<file path="src/rtl/rolhas_pkg.sv">
// Shared definitions for the cork-stock controller, the display multiplexer and the main FSM.
package rolhas_pkg;

   typedef enum logic [1:0] {
      OK     = 2'd0,
      PEDIDO = 2'd1,
      ESPERA = 2'd2,
      FALHA  = 2'd3
   } estado_t;

   localparam int W_ESTOQUE          = 7;
   localparam int CAPACIDADE_PAD     = 99;
   localparam int LIMIAR_BAIXO_PAD   = 10;
   localparam int LOTE_REFIL_PAD     = 50;
   localparam int TIMEOUT_CICLOS_PAD = 4096;

   typedef struct packed {
      logic [3:0] dezenas;
      logic [3:0] unidades;
   } bcd_t;

   // Repeated subtraction of ten; nine steps cover the whole 0..99 range.
   function automatic bcd_t para_bcd(input logic [W_ESTOQUE-1:0] valor);
      logic [W_ESTOQUE-1:0] resto;
      logic [3:0]           dez;
      bcd_t                 res;
      resto = valor;
      dez   = 4'd0;
      for (int i = 0; i < 9; i++) begin
         if (resto >= W_ESTOQUE'(10)) begin
            resto = resto - W_ESTOQUE'(10);
            dez   = dez + 4'd1;
         end
      end
      res.dezenas  = dez;
      res.unidades = resto[3:0];
      return res;
   endfunction

endpackage

</file>
<file path="src/rtl/bin_para_bcd.sv">
// Combinational 7-bit binary to two-digit BCD conversion for stock values 0..99.
module bin_para_bcd
   import rolhas_pkg::*;
(
   input  logic [W_ESTOQUE-1:0] binario,
   output logic [3:0]           dezenas,
   output logic [3:0]           unidades
);

   bcd_t bcd;

   always_comb begin
      bcd      = para_bcd(binario);
      dezenas  = bcd.dezenas;
      unidades = bcd.unidades;
   end

endmodule

</file>
<file path="src/rtl/controle_rolhas.sv">
// Cork magazine stock counter with saturating update, feeder refill handshake,
// refill timeout alarm and sticky shortage flag. All outputs registered.
module controle_rolhas
   import rolhas_pkg::*;
#(
   parameter int CAPACIDADE      = CAPACIDADE_PAD,
   parameter int LIMIAR_BAIXO    = LIMIAR_BAIXO_PAD,
   parameter int LOTE_REFIL      = LOTE_REFIL_PAD,
   parameter int TIMEOUT_CICLOS  = TIMEOUT_CICLOS_PAD,
   parameter int ESTOQUE_INICIAL = 0
) (
   input  logic                 clock,
   input  logic                 reset,
   input  logic                 consumo,
   input  logic                 carga,
   input  logic                 refil_ack,
   input  logic                 limpa_alarme,
   output logic [W_ESTOQUE-1:0] estoque,
   output logic [3:0]           est_dezenas,
   output logic [3:0]           est_unidades,
   output logic                 refil_req,
   output logic                 parar,
   output logic                 alarme,
   output logic                 erro_falta
);

   localparam int W_CNT  = (TIMEOUT_CICLOS > 1) ? $clog2(TIMEOUT_CICLOS) : 1;
   localparam int W_SOMA = W_ESTOQUE + 2;

   localparam logic [W_CNT-1:0]     CNT_FIM        = W_CNT'(TIMEOUT_CICLOS - 1);
   localparam logic [W_ESTOQUE-1:0] LIMIAR_V       = W_ESTOQUE'(LIMIAR_BAIXO);
   localparam logic [W_ESTOQUE-1:0] CAPACIDADE_V   = W_ESTOQUE'(CAPACIDADE);
   localparam logic [W_ESTOQUE-1:0] INICIAL_V      = W_ESTOQUE'(ESTOQUE_INICIAL);
   localparam estado_t              ESTADO_INICIAL = (ESTOQUE_INICIAL > LIMIAR_BAIXO) ? OK : PEDIDO;
   localparam bcd_t                 BCD_INICIAL    = para_bcd(INICIAL_V);

   estado_t              estado_reg, estado_next;
   logic [W_CNT-1:0]     cnt_reg, cnt_next;
   logic [W_ESTOQUE-1:0] estoque_next;
   logic [W_SOMA-1:0]    soma;
   logic                 consumo_eff, ack_eff;
   logic [3:0]           dezenas_next, unidades_next;

   // Consumption never underflows because it is masked at zero stock.
   always_comb begin
      consumo_eff = consumo & (estoque != '0);
      ack_eff     = refil_ack & refil_req;
      soma        = W_SOMA'(estoque) + W_SOMA'(carga)
                  + (ack_eff ? W_SOMA'(LOTE_REFIL) : '0)
                  - W_SOMA'(consumo_eff);
      estoque_next = (soma > W_SOMA'(CAPACIDADE_V)) ? CAPACIDADE_V : soma[W_ESTOQUE-1:0];
   end

   bin_para_bcd u_bcd (
      .binario  (estoque_next),
      .dezenas  (dezenas_next),
      .unidades (unidades_next)
   );

   always_comb begin
      estado_next = estado_reg;
      case (estado_reg)
         OK:     if (estoque_next <= LIMIAR_V) estado_next = PEDIDO;
         PEDIDO: begin
            if (ack_eff)                estado_next = ESPERA;
            else if (cnt_reg == CNT_FIM) estado_next = FALHA;
         end
         ESPERA: estado_next = (estoque <= LIMIAR_V) ? PEDIDO : OK;
         FALHA:  if (limpa_alarme) estado_next = (estoque <= LIMIAR_V) ? PEDIDO : OK;
         default: estado_next = ESTADO_INICIAL;
      endcase
      // Counter only runs while the request stays up; any entry into PEDIDO starts from zero.
      cnt_next = ((estado_reg == PEDIDO) && (estado_next == PEDIDO)) ? cnt_reg + W_CNT'(1) : '0;
   end

   always_ff @(posedge clock or negedge reset) begin
      if (!reset) begin
         estado_reg   <= ESTADO_INICIAL;
         cnt_reg      <= '0;
         estoque      <= INICIAL_V;
         est_dezenas  <= BCD_INICIAL.dezenas;
         est_unidades <= BCD_INICIAL.unidades;
         refil_req    <= (ESTADO_INICIAL == PEDIDO);
         parar        <= (ESTOQUE_INICIAL == 0);
         alarme       <= 1'b0;
         erro_falta   <= 1'b0;
      end else begin
         estado_reg   <= estado_next;
         cnt_reg      <= cnt_next;
         estoque      <= estoque_next;
         est_dezenas  <= dezenas_next;
         est_unidades <= unidades_next;
         refil_req    <= (estado_next == PEDIDO);
         parar        <= (estoque_next == '0);
         alarme       <= (estado_next == FALHA);
         if (consumo && (estoque == '0)) erro_falta <= 1'b1;
      end
   end

endmodule

</file>
<file path="config.mk">
export PLATFORM = ihp-sg13g2
export DESIGN_NAME = controle_rolhas
export DESIGN_NICKNAME = d
export VERILOG_FILES = /design/src/rtl/rolhas_pkg.sv /design/src/rtl/bin_para_bcd.sv /design/src/rtl/controle_rolhas.sv
export SDC_FILE = /design/constraint.sdc
export NUM_CORES = 1
export LEC_CHECK = 0
export ABC_AREA = 1
export BUFFER_PORTS_ARGS = -buffer_cell sg13g2_buf_2
export CORE_MARGIN = 25
export CORE_UTILIZATION = 40
export DETAILED_ROUTE_END_ITERATION = 16
export PLACE_DENSITY_LB_ADDON = 0.3
export SLEW_MARGIN = 20
export SYNTH_ARGS = -nofsm -noshare
export SYNTH_HDL_FRONTEND = slang
export SYNTH_SLANG_ARGS = --single-unit
</file>
<file path="constraint.sdc">
create_clock -name clock -period 4.4 [get_ports clock]
set_input_delay 0 -clock clock [delete_from_list [all_inputs] [get_ports clock]]
set_output_delay 0 -clock clock [all_outputs]
set_load 0.1 [all_outputs]
</file>
==> flow_metrics.py, run 1 <==
metrics = {
    "outcome": {
        "outcome": "complete, but fails checks",
        "violations": "setup timing",
    },
    "sta": {
        "slew_viol_final": 0,
        "finalClockSkew_ns": 0.00829,
        "fanout_violations": 0,
        "clock.fmax_mhz": 214,
        "setup_viol": 4,
        "fin_ws_ns": -0.281,
        "worst_pin_slew_ns": 0.222,
        "finalHoldViolations": 0,
        "rsz0062_at_grt": "yes",
        "period_needed_ns": 4.68,
        "relSlewSlack_pct": 91.2,
        "period_share_pct": 106,
    },
    "floorplan": {
        "core_region_area_sq_um": 10600,
        "tap_cells": 0,
        "dieWidth_um": 154,
        "rows": 27,
        "die_h_um": 154,
        "pin_count": 25,
        "dieArea_sq_um": 23800,
        "start_util_pct": 41.0,
    },
    "worst_setup_path": {
        "cp_common_cell": "nand2_2",
        "crit_type": "reg2reg",
        "arrival_ns": 4.79,
        "crit_family": "simple AND/OR/NAND/NOR gates",
        "critPathLaunchType": "flip-flop",
        "critPathSlowestCell": "dfrbpq_2",
        "path_buf_inv": 7,
        "required_ns": 4.50,
        "slowest_delay_ns": 0.19,
        "cp-end-kind": "flip-flop",
        "cp_max_fo": 6,
    },
    "cts": {
        "clk_latency_ns": 0.22,
        "numCtsBuffers": 9,
        "cts.sinks": 32,
        "clkTransAtPathRegs_ns": 0.04,
        "clock-root-buffer": "buf_4",
        "ctsHtreeMaxLevel": 3,
        "cts_tree": "done",
        "ctsLongestPathBuffers": 2,
    },
    "logic_synthesis": {
        "synth.cell_area_sq_um": 4340,
        "synth_top_area_cell": "dfrbpq_1",
        "synth_area_leaders": "dfrbpq_1 (36%), nand2_1 (10%), nand2_2 (9.3%)",
        "yosysTopAreaCellShare_pct": 36.1,
        "syn_area_per_cell_sq_um": 12.0,
        "ys_seq_area_share_pct": 36.1,
        "synth_warnings": 1,
        "synth_cell_types": 28,
        "syn-num-nets": 367,
        "netlist_instances": 361,
        "synth-seq-cells": 32,
        "ys.flop_type": "dfrbpq_1",
    },
    "drt": {
        "wl_metal2_um": 5080,
        "drcViolationCount": 0,
        "first_iter_violations": 183,
        "vias": 2689,
        "routedWlPerCell_um": 16.8,
        "highest_layer": "Metal4",
        "wl_metal4_um": 251,
        "viasPerCell": 5.21,
        "wl_metal3_um": 3350,
        "wl_um": 8680,
        "firstDrtPassIters": 4,
        "ant_nets": 0,
    },
    "placement": {
        "port-buffer-count": 24,
        "gp_congestion": 0.503,
        "dp_hpwl_um": 6250,
        "numPlacedInstances": 430,
    },
    "final_layout": {
        "layoutNonFillerInstCount": 516,
        "syn_to_final_growth_pct": 31.1,
        "finish.utilization_pct": 53.8,
        "largest_register_ffs": 12,
        "n_antenna_cell": 0,
        "nNetsFinal": 517,
        "drive_gt1_share_pct": 22.5,
    },
    "global_routing": {
        "grt_use_total_pct": 4.92,
        "grt_pass1_wl_um": 14000,
        "grt_overflow": 0,
        "antenna_found_initial": 0,
        "grt_max_degree": 9,
        "grt_pass1_vias": 2532,
    },
    "hold_path": {
        "hold_class": "in2reg",
    },
    "job": {
        "drv_cap": 0,
    },
}
worst min-delay path, cell delays in order:
cell and delay (ns):
buf_2 0.05, nor3_1 0.05, a21oi_1 0.11, inv_1 0.05
through the flow:
stage	hold slack (ns)	setup slack (ns)	instance area, sq um	TNS (ns)
2_1_floorplan	0.0970	0.0588	4350	0
3_3_place_gp	0.207	0.0407	4900	0
3_5_place_dp	0.212	-0.100	4900	-0.318
4_1_cts	0.0704	-0.0241	5350	-0.0241
5_1_grt	0.0812	-0.721	5690	-3.93
6_report	0.0832	-0.281	5690	-1.03
layout by cell type (no fill, tap or decap), drive strengths merged, types with 2 or more instances in the layout:
master and count:
a21o 3, a21oi 22, and2 4, buf 155
dfrbpq 32, dlygate4sd3 2, inv 69, nand2 99
nand2b 11, nand3 29, nand4 8, nor2 37
nor2b 8, nor3 13, o21ai 13, xnor2 6
final timing paths:
check                             start              end  slack (ns)  cells after the start
setup reg to reg             estoque[5]  est_unidades[2]       -0.28                     53
setup / recovery             estoque[5]  est_unidades[2]       -0.28                     53
hold reg to reg              cnt_reg[0]       cnt_reg[0]        0.28                      1
max in group asynchronous         reset  est_unidades[2]        3.52                      4
min in group asynchronous         reset       estoque[6]        0.36                      2
hold / removal             limpa_alarme    estado_reg[1]        0.08                      4
cells in the mapped netlist, types with 2 or more instances:
master	n
xnor2_1	6
a21oi_1	19
nor2_1	29
a21o_1	3
a21oi_2	3
dfrbpq_1	32
nor2b_1	7
nand3_1	29
nand2b_2	2
inv_1	67
nor3_1	12
nand2b_1	9
o21ai_1	13
nand2_1	62
and2_1	4
nor2_2	8
nand4_1	8
nand2_2	37
buf_1	2
routing by layer:
metal / vias up / track usage, %
Metal5: - / 0
Metal4: 0 / 0
Metal3: 50 / 7.11
Metal2: 1178 / 13.3
Metal1: 1461 / -
cells by family after synthesis:
group,after synthesis,share of synthesized area (%)
XOR/XNOR,7,2.34
AND/OR/NAND/NOR,211,43.2
buffers and inverters,71,9.16
AO/OA/AOI/OAI,40,9.16
flip-flops,32,36.1
cell type report:
class / count / area [sq um]
fill: 647 / 4890
multi-input combinational: 258 / 2450
sequential: 32 / 1580
timing repair buffer: 141 / 1090
inverter: 69 / 385
clock buffer: 16 / 181
repair_timing:
item                                    CTS  global route
endpoints found under the setup margin    4             7
pin swaps                                 8            27
resized for setup                         3            18
setup buffers                            31            39
cloned                                    0             0
hold endpoints to repair                  4             0
hold buffers                              2             0
Power of run 1 is not shown: default switching activity piles up to over one toggle a cycle in this logic, so the estimate is an artifact.
==> run 2, diff against run 1 <==
Settings changed: CORE_UTILIZATION 40 to 30.
==> run 2 against run 1 <==
- the flow still finishes with violations (setup timing)
- cell area grew 4.5%
- critical path depth shrank 2
- sequential cell count is the same
- fmax grew 0.16%
- core utilization shrank 11 points
- routed wire length grew 7.3%
==> flow_metrics.py, run 2 (synthesized netlist as in run 1, its figures left out) <==
metrics = {
    "sta": {
        "slew_viol_final": 0,
        "finalClockSkew_ns": 0.00410,
        "period_share_pct": 106,
        "relSlewSlack_pct": 90.1,
        "period_needed_ns": 4.67,
        "finalHoldViolations": 0,
        "rsz0062_at_grt": "yes",
        "fin_ws_ns": -0.274,
        "clock.fmax_mhz": 214,
        "setup_viol": 4,
        "fanout_violations": 0,
        "worst_pin_slew_ns": 0.249,
    },
    "final_layout": {
        "mostFrequentLayoutCells": "buf_1 (152), inv_1 (66), nand2_1 (54)",
        "syn_to_final_growth_pct": 37.0,
        "largest_register_ffs": 12,
        "n_antenna_cell": 0,
        "nNetsFinal": 553,
        "drive_gt1_share_pct": 21.0,
        "finish.utilization_pct": 42.4,
        "fill_cells": 939,
        "mostFrequentLayoutCell": "buf_1",
    },
    "cts": {
        "ctsLongestPathBuffers": 2,
        "cts_tree": "done",
        "numCtsBuffers": 9,
        "clkTransAtPathRegs_ns": 0.04,
        "ctsHtreeMaxLevel": 3,
        "cts.sinks": 32,
        "clk_latency_ns": 0.22,
        "clock-root-buffer": "buf_4",
    },
    "worst_setup_path": {
        "crit_type": "reg2reg",
        "critPathLaunchType": "flip-flop",
        "required_ns": 4.50,
        "slowest_delay_ns": 0.19,
        "rrSetupSlack_ns": -0.27,
        "rr_worst_depth": 51,
        "critPathSlowestCell": "dfrbpq_2",
        "cp-end-kind": "flip-flop",
        "cp_max_fo": 6,
        "reg2reg_from": "estoque[5]",
        "cp_common_cell": "nand2_2",
        "worstReg2RegEnd": "est_unidades[3]",
        "arrival_ns": 4.78,
    },
    "hold_path": {
        "hp-start": "limpa_alarme",
        "min_path_cells": 4,
        "min_to": "estado_reg[1]",
        "hold_class": "in2reg",
    },
    "drt": {
        "first_iter_violations": 161,
        "vias": 2760,
        "wl_um": 9320,
        "ant_nets": 0,
        "viasPerCell": 5.00,
        "routedWlPerCell_um": 16.9,
        "firstDrtPassIters": 4,
        "drcViolationCount": 0,
    },
    "global_routing": {
        "antenna_found_initial": 0,
        "grt_pass1_wl_um": 14800,
        "grt_overflow": 0,
        "grt_pass1_vias": 2704,
        "grt_max_degree": 9,
        "grt_use_total_pct": 4.31,
    },
    "floorplan": {
        "dieWidth_um": 170,
        "core_region_area_sq_um": 14000,
        "dieArea_sq_um": 29000,
        "start_util_pct": 31.0,
        "pin_count": 25,
        "rows": 31,
        "tap_cells": 0,
        "die_h_um": 170,
    },
    "placement": {
        "dp_hpwl_um": 6890,
        "gp_congestion": 0.501,
        "port-buffer-count": 24,
    },
    "outcome": {
        "violations": "setup timing",
        "outcome": "complete, but fails checks",
    },
    "job": {
        "drv_cap": 0,
    },
}
## run 2: changes by cell type in the layout (fill, tap and decap cells not counted), sizes merged
cell / delta
buf: +36
## run 2: worst max path at each step
stage               startpoint               to  slack (ns)  depth (start not counted)
finish              estoque[5]  est_unidades[3]       -0.27                         51
CTS                 estoque[6]  est_unidades[2]       -0.06                         55
floorplan           estoque[3]  est_unidades[2]        0.06                         54
global route        estoque[6]  est_unidades[3]       -0.80                         51
global placement    estoque[6]  est_unidades[2]      -0.006                         53
detailed placement  estoque[6]  est_unidades[2]       -0.14                         53
## run 2: layout make-up
| class | instances | area, sq um | area share, % |
|---|---|---|---|
| Multi-Input combinational cell | 258 | 2440 | 41.0 |
| Inverter | 69 | 385 | 6.47 |
| Sequential cell | 32 | 1580 | 26.6 |
| Clock buffer | 16 | 181 | 3.05 |
| Timing Repair Buffer | 177 | 1360 | 22.8 |
## run 2: per-layer routing
metal   global-route usage, %  vias up  wire, um  part of all wire, %
Metal3                   6.43       47      3540                   38
Metal1                      -     1541         -                    -
Metal4                 0.0782        0       257                  2.8
Metal2                   11.3     1172      5520                   59
Metal5                      0        -         0                    0
## run 2: through the flow
stage / cells / setup slack [ns] / setup TNS [ns] / area (sq um) / hold slack [ns]
after CTS: 524 / -0.0588 / -0.143 / 5680 / 0.0536
after global routing: 552 / -0.805 / -4.40 / 5940 / 0.0720
final: 552 / -0.274 / -0.969 / 5940 / 0.0637
after global placement: 480 / -0.00577 / -0.00577 / 5260 / 0.179
after floorplan: 361 / 0.0588 / 0 / 4350 / 0.0970
after detailed placement: 480 / -0.142 / -0.458 / 5260 / 0.177
## run 2: worst max-delay path, delay by kind of cell (launching register included)
| kind | cells | cell delay (ns) |
|---|---|---|
| DFF | 1 | 0.19 |
| buffers and inverters | 1 | 0.10 |
| and+or+nand+nor | 50 | 4.27 |
## run 2: timing repair
item / in CTS / in global routing
resized for setup: 4 / 12
setup buffers: 26 / 31
pin swaps: 8 / 21
hold buffers: 2 / 0
hold endpoints to repair: 2 / 0
setup endpoints to repair: 4 / 7
Power of run 2 is left out for the same reason.
==> run 3, diff against run 2 <==
Settings changed: SETUP_SLACK_MARGIN from default to 0.3.
==> run 3 against run 2 <==
- the run still ends with setup timing unresolved
- clock skew is 0.0021 ns higher
- fmax is 0.49% lower
- non-clock buffer count is 29 higher
- cell count is 5.3% higher
- clock-buffer cell count stayed put
- global-route usage is 0.38 points higher
- via count is 9.2% higher
==> flow_metrics.py, run 3 (synthesized netlist as in run 1, its figures left out) <==
metrics = {
    "worst_setup_path": {
        "crit_type": "reg2reg",
        "cp-end-kind": "flip-flop",
        "critPathLaunchType": "flip-flop",
        "cp_common_cell": "buf_1",
        "slowest_delay_ns": 0.20,
        "cp_max_fo": 5,
        "path_buf_inv": 35,
        "crit_family": "buffers and inverters",
        "required_ns": 4.50,
        "arrival_ns": 4.80,
        "critPathSlowestCell": "xor2_1",
    },
    "sta": {
        "period_needed_ns": 4.70,
        "rsz0062_at_grt": "yes",
        "finalClockSkew_ns": 0.00625,
        "period_share_pct": 107,
        "fin_ws_ns": -0.297,
        "fanout_violations": 0,
        "clock.fmax_mhz": 213,
        "relSlewSlack_pct": 90.0,
        "slew_viol_final": 0,
        "setup_viol": 4,
        "worst_pin_slew_ns": 0.251,
        "finalHoldViolations": 0,
    },
    "floorplan": {
        "die_h_um": 170,
        "dieWidth_um": 170,
        "core_region_area_sq_um": 14000,
        "pin_count": 25,
        "tap_cells": 0,
        "rows": 31,
        "start_util_pct": 31.0,
        "dieArea_sq_um": 29000,
    },
    "final_layout": {
        "largest_register_ffs": 12,
        "n_antenna_cell": 0,
        "mostFrequentLayoutCell": "buf_1",
        "syn_to_final_growth_pct": 42.3,
        "nNetsFinal": 582,
        "fill_cells": 931,
        "mostFrequentLayoutCells": "buf_1 (178), inv_1 (66), nand2_1 (53)",
        "drive_gt1_share_pct": 21.3,
    },
    "cts": {
        "cts_tree": "done",
        "numCtsBuffers": 9,
        "clock-root-buffer": "buf_4",
        "cts.sinks": 32,
        "ctsHtreeMaxLevel": 3,
        "clkTransAtPathRegs_ns": 0.04,
        "ctsLongestPathBuffers": 2,
        "clk_latency_ns": 0.22,
    },
    "global_routing": {
        "grt_pass1_wl_um": 16000,
        "grt_pass1_vias": 2818,
        "grt_overflow": 0,
        "antenna_found_initial": 0,
        "grt_max_degree": 9,
        "grt_use_total_pct": 4.68,
    },
    "placement": {
        "dp_hpwl_um": 6760,
        "gp_congestion": 0.507,
        "preCtsSetupSlack_ns": -0.0850,
        "port-buffer-count": 24,
    },
    "drt": {
        "drcViolationCount": 0,
        "highest_layer": "Metal5",
        "wl_metal4_um": 607,
        "ant_nets": 0,
        "vias": 3014,
        "wl_um": 10200,
        "firstDrtPassIters": 4,
        "routedWlPerCell_um": 17.5,
        "wl_metal2_um": 5840,
        "viasPerCell": 5.19,
        "first_iter_violations": 129,
        "wl_metal3_um": 3700,
    },
    "hold_path": {
        "hold_class": "in2async",
    },
    "job": {
        "drv_cap": 0,
    },
    "outcome": {
        "violations": "setup timing",
        "outcome": "complete, but fails checks",
    },
}
==> run 3: metrics by stage <==
step	instance area, sq um	std cells	hold WS [ns]	setup TNS, ns	util [%]
floorplan	4370	361	0.0970	0	-
global route	6170	581	0.00511	-3.77	44.1
detailed placement	5150	460	0.210	-0.257	36.8
CTS	5910	553	0.00859	0	42.2
finish	6170	581	0.0155	-0.973	44.1
global placement	5150	460	0.207	0	36.8
==> run 3: final timing paths <==
| check | slack [ns] | cells after the start | start | end |
|---|---|---|---|---|
| max reg2reg | -0.30 | 55 | estoque[4] | est_dezenas[0] |
| max in group asynchronous | 3.86 | 3 | reset | cnt_reg[6] |
| max | -0.30 | 55 | estoque[4] | est_dezenas[0] |
| min reg2reg | 0.28 | 1 | cnt_reg[0] | cnt_reg[0] |
| min | 0.02 | 1 | reset | cnt_reg[9] |
| min in group clock | 0.05 | 4 | limpa_alarme | estado_reg[1] |
==> run 3: worst register-to-register path, delay by kind of cell (launching register included) <==
kind                      cells  stage delay (ns)
AOI/OAI and AO/OA             4             0.34
xor gates and xnor gates      1             0.20
buffers and inverters        35             2.45
DFF                           1             0.19
and+or+nand+nor              15             1.40
==> run 3: routing by layer <==
layer   track usage, %  vias up
Metal2            13.2     1314
Metal4               0        2
Metal3            6.36      103
Metal5               0        -
Metal1               -     1595
==> run 3: repair_timing <==
item                       in CTS  in global routing
pin swaps                      20                 28
setup endpoints to repair       7                  7
resized for setup               3                 18
hold endpoints to repair        1                  0
setup buffers                  76                 28
hold buffers                    1                  0
==> run 3: area by class of cell <==
cell class | instances | area [sq um] | share of cell area (%)
repair buffers | 206 | 1580 | 25.6
multi-input cells | 258 | 2450 | 39.6
clock buffers | 16 | 181 | 2.94
flip-flops and latches | 32 | 1580 | 25.6
inverters | 69 | 385 | 6.23
Power of run 3 is left out for the same reason.
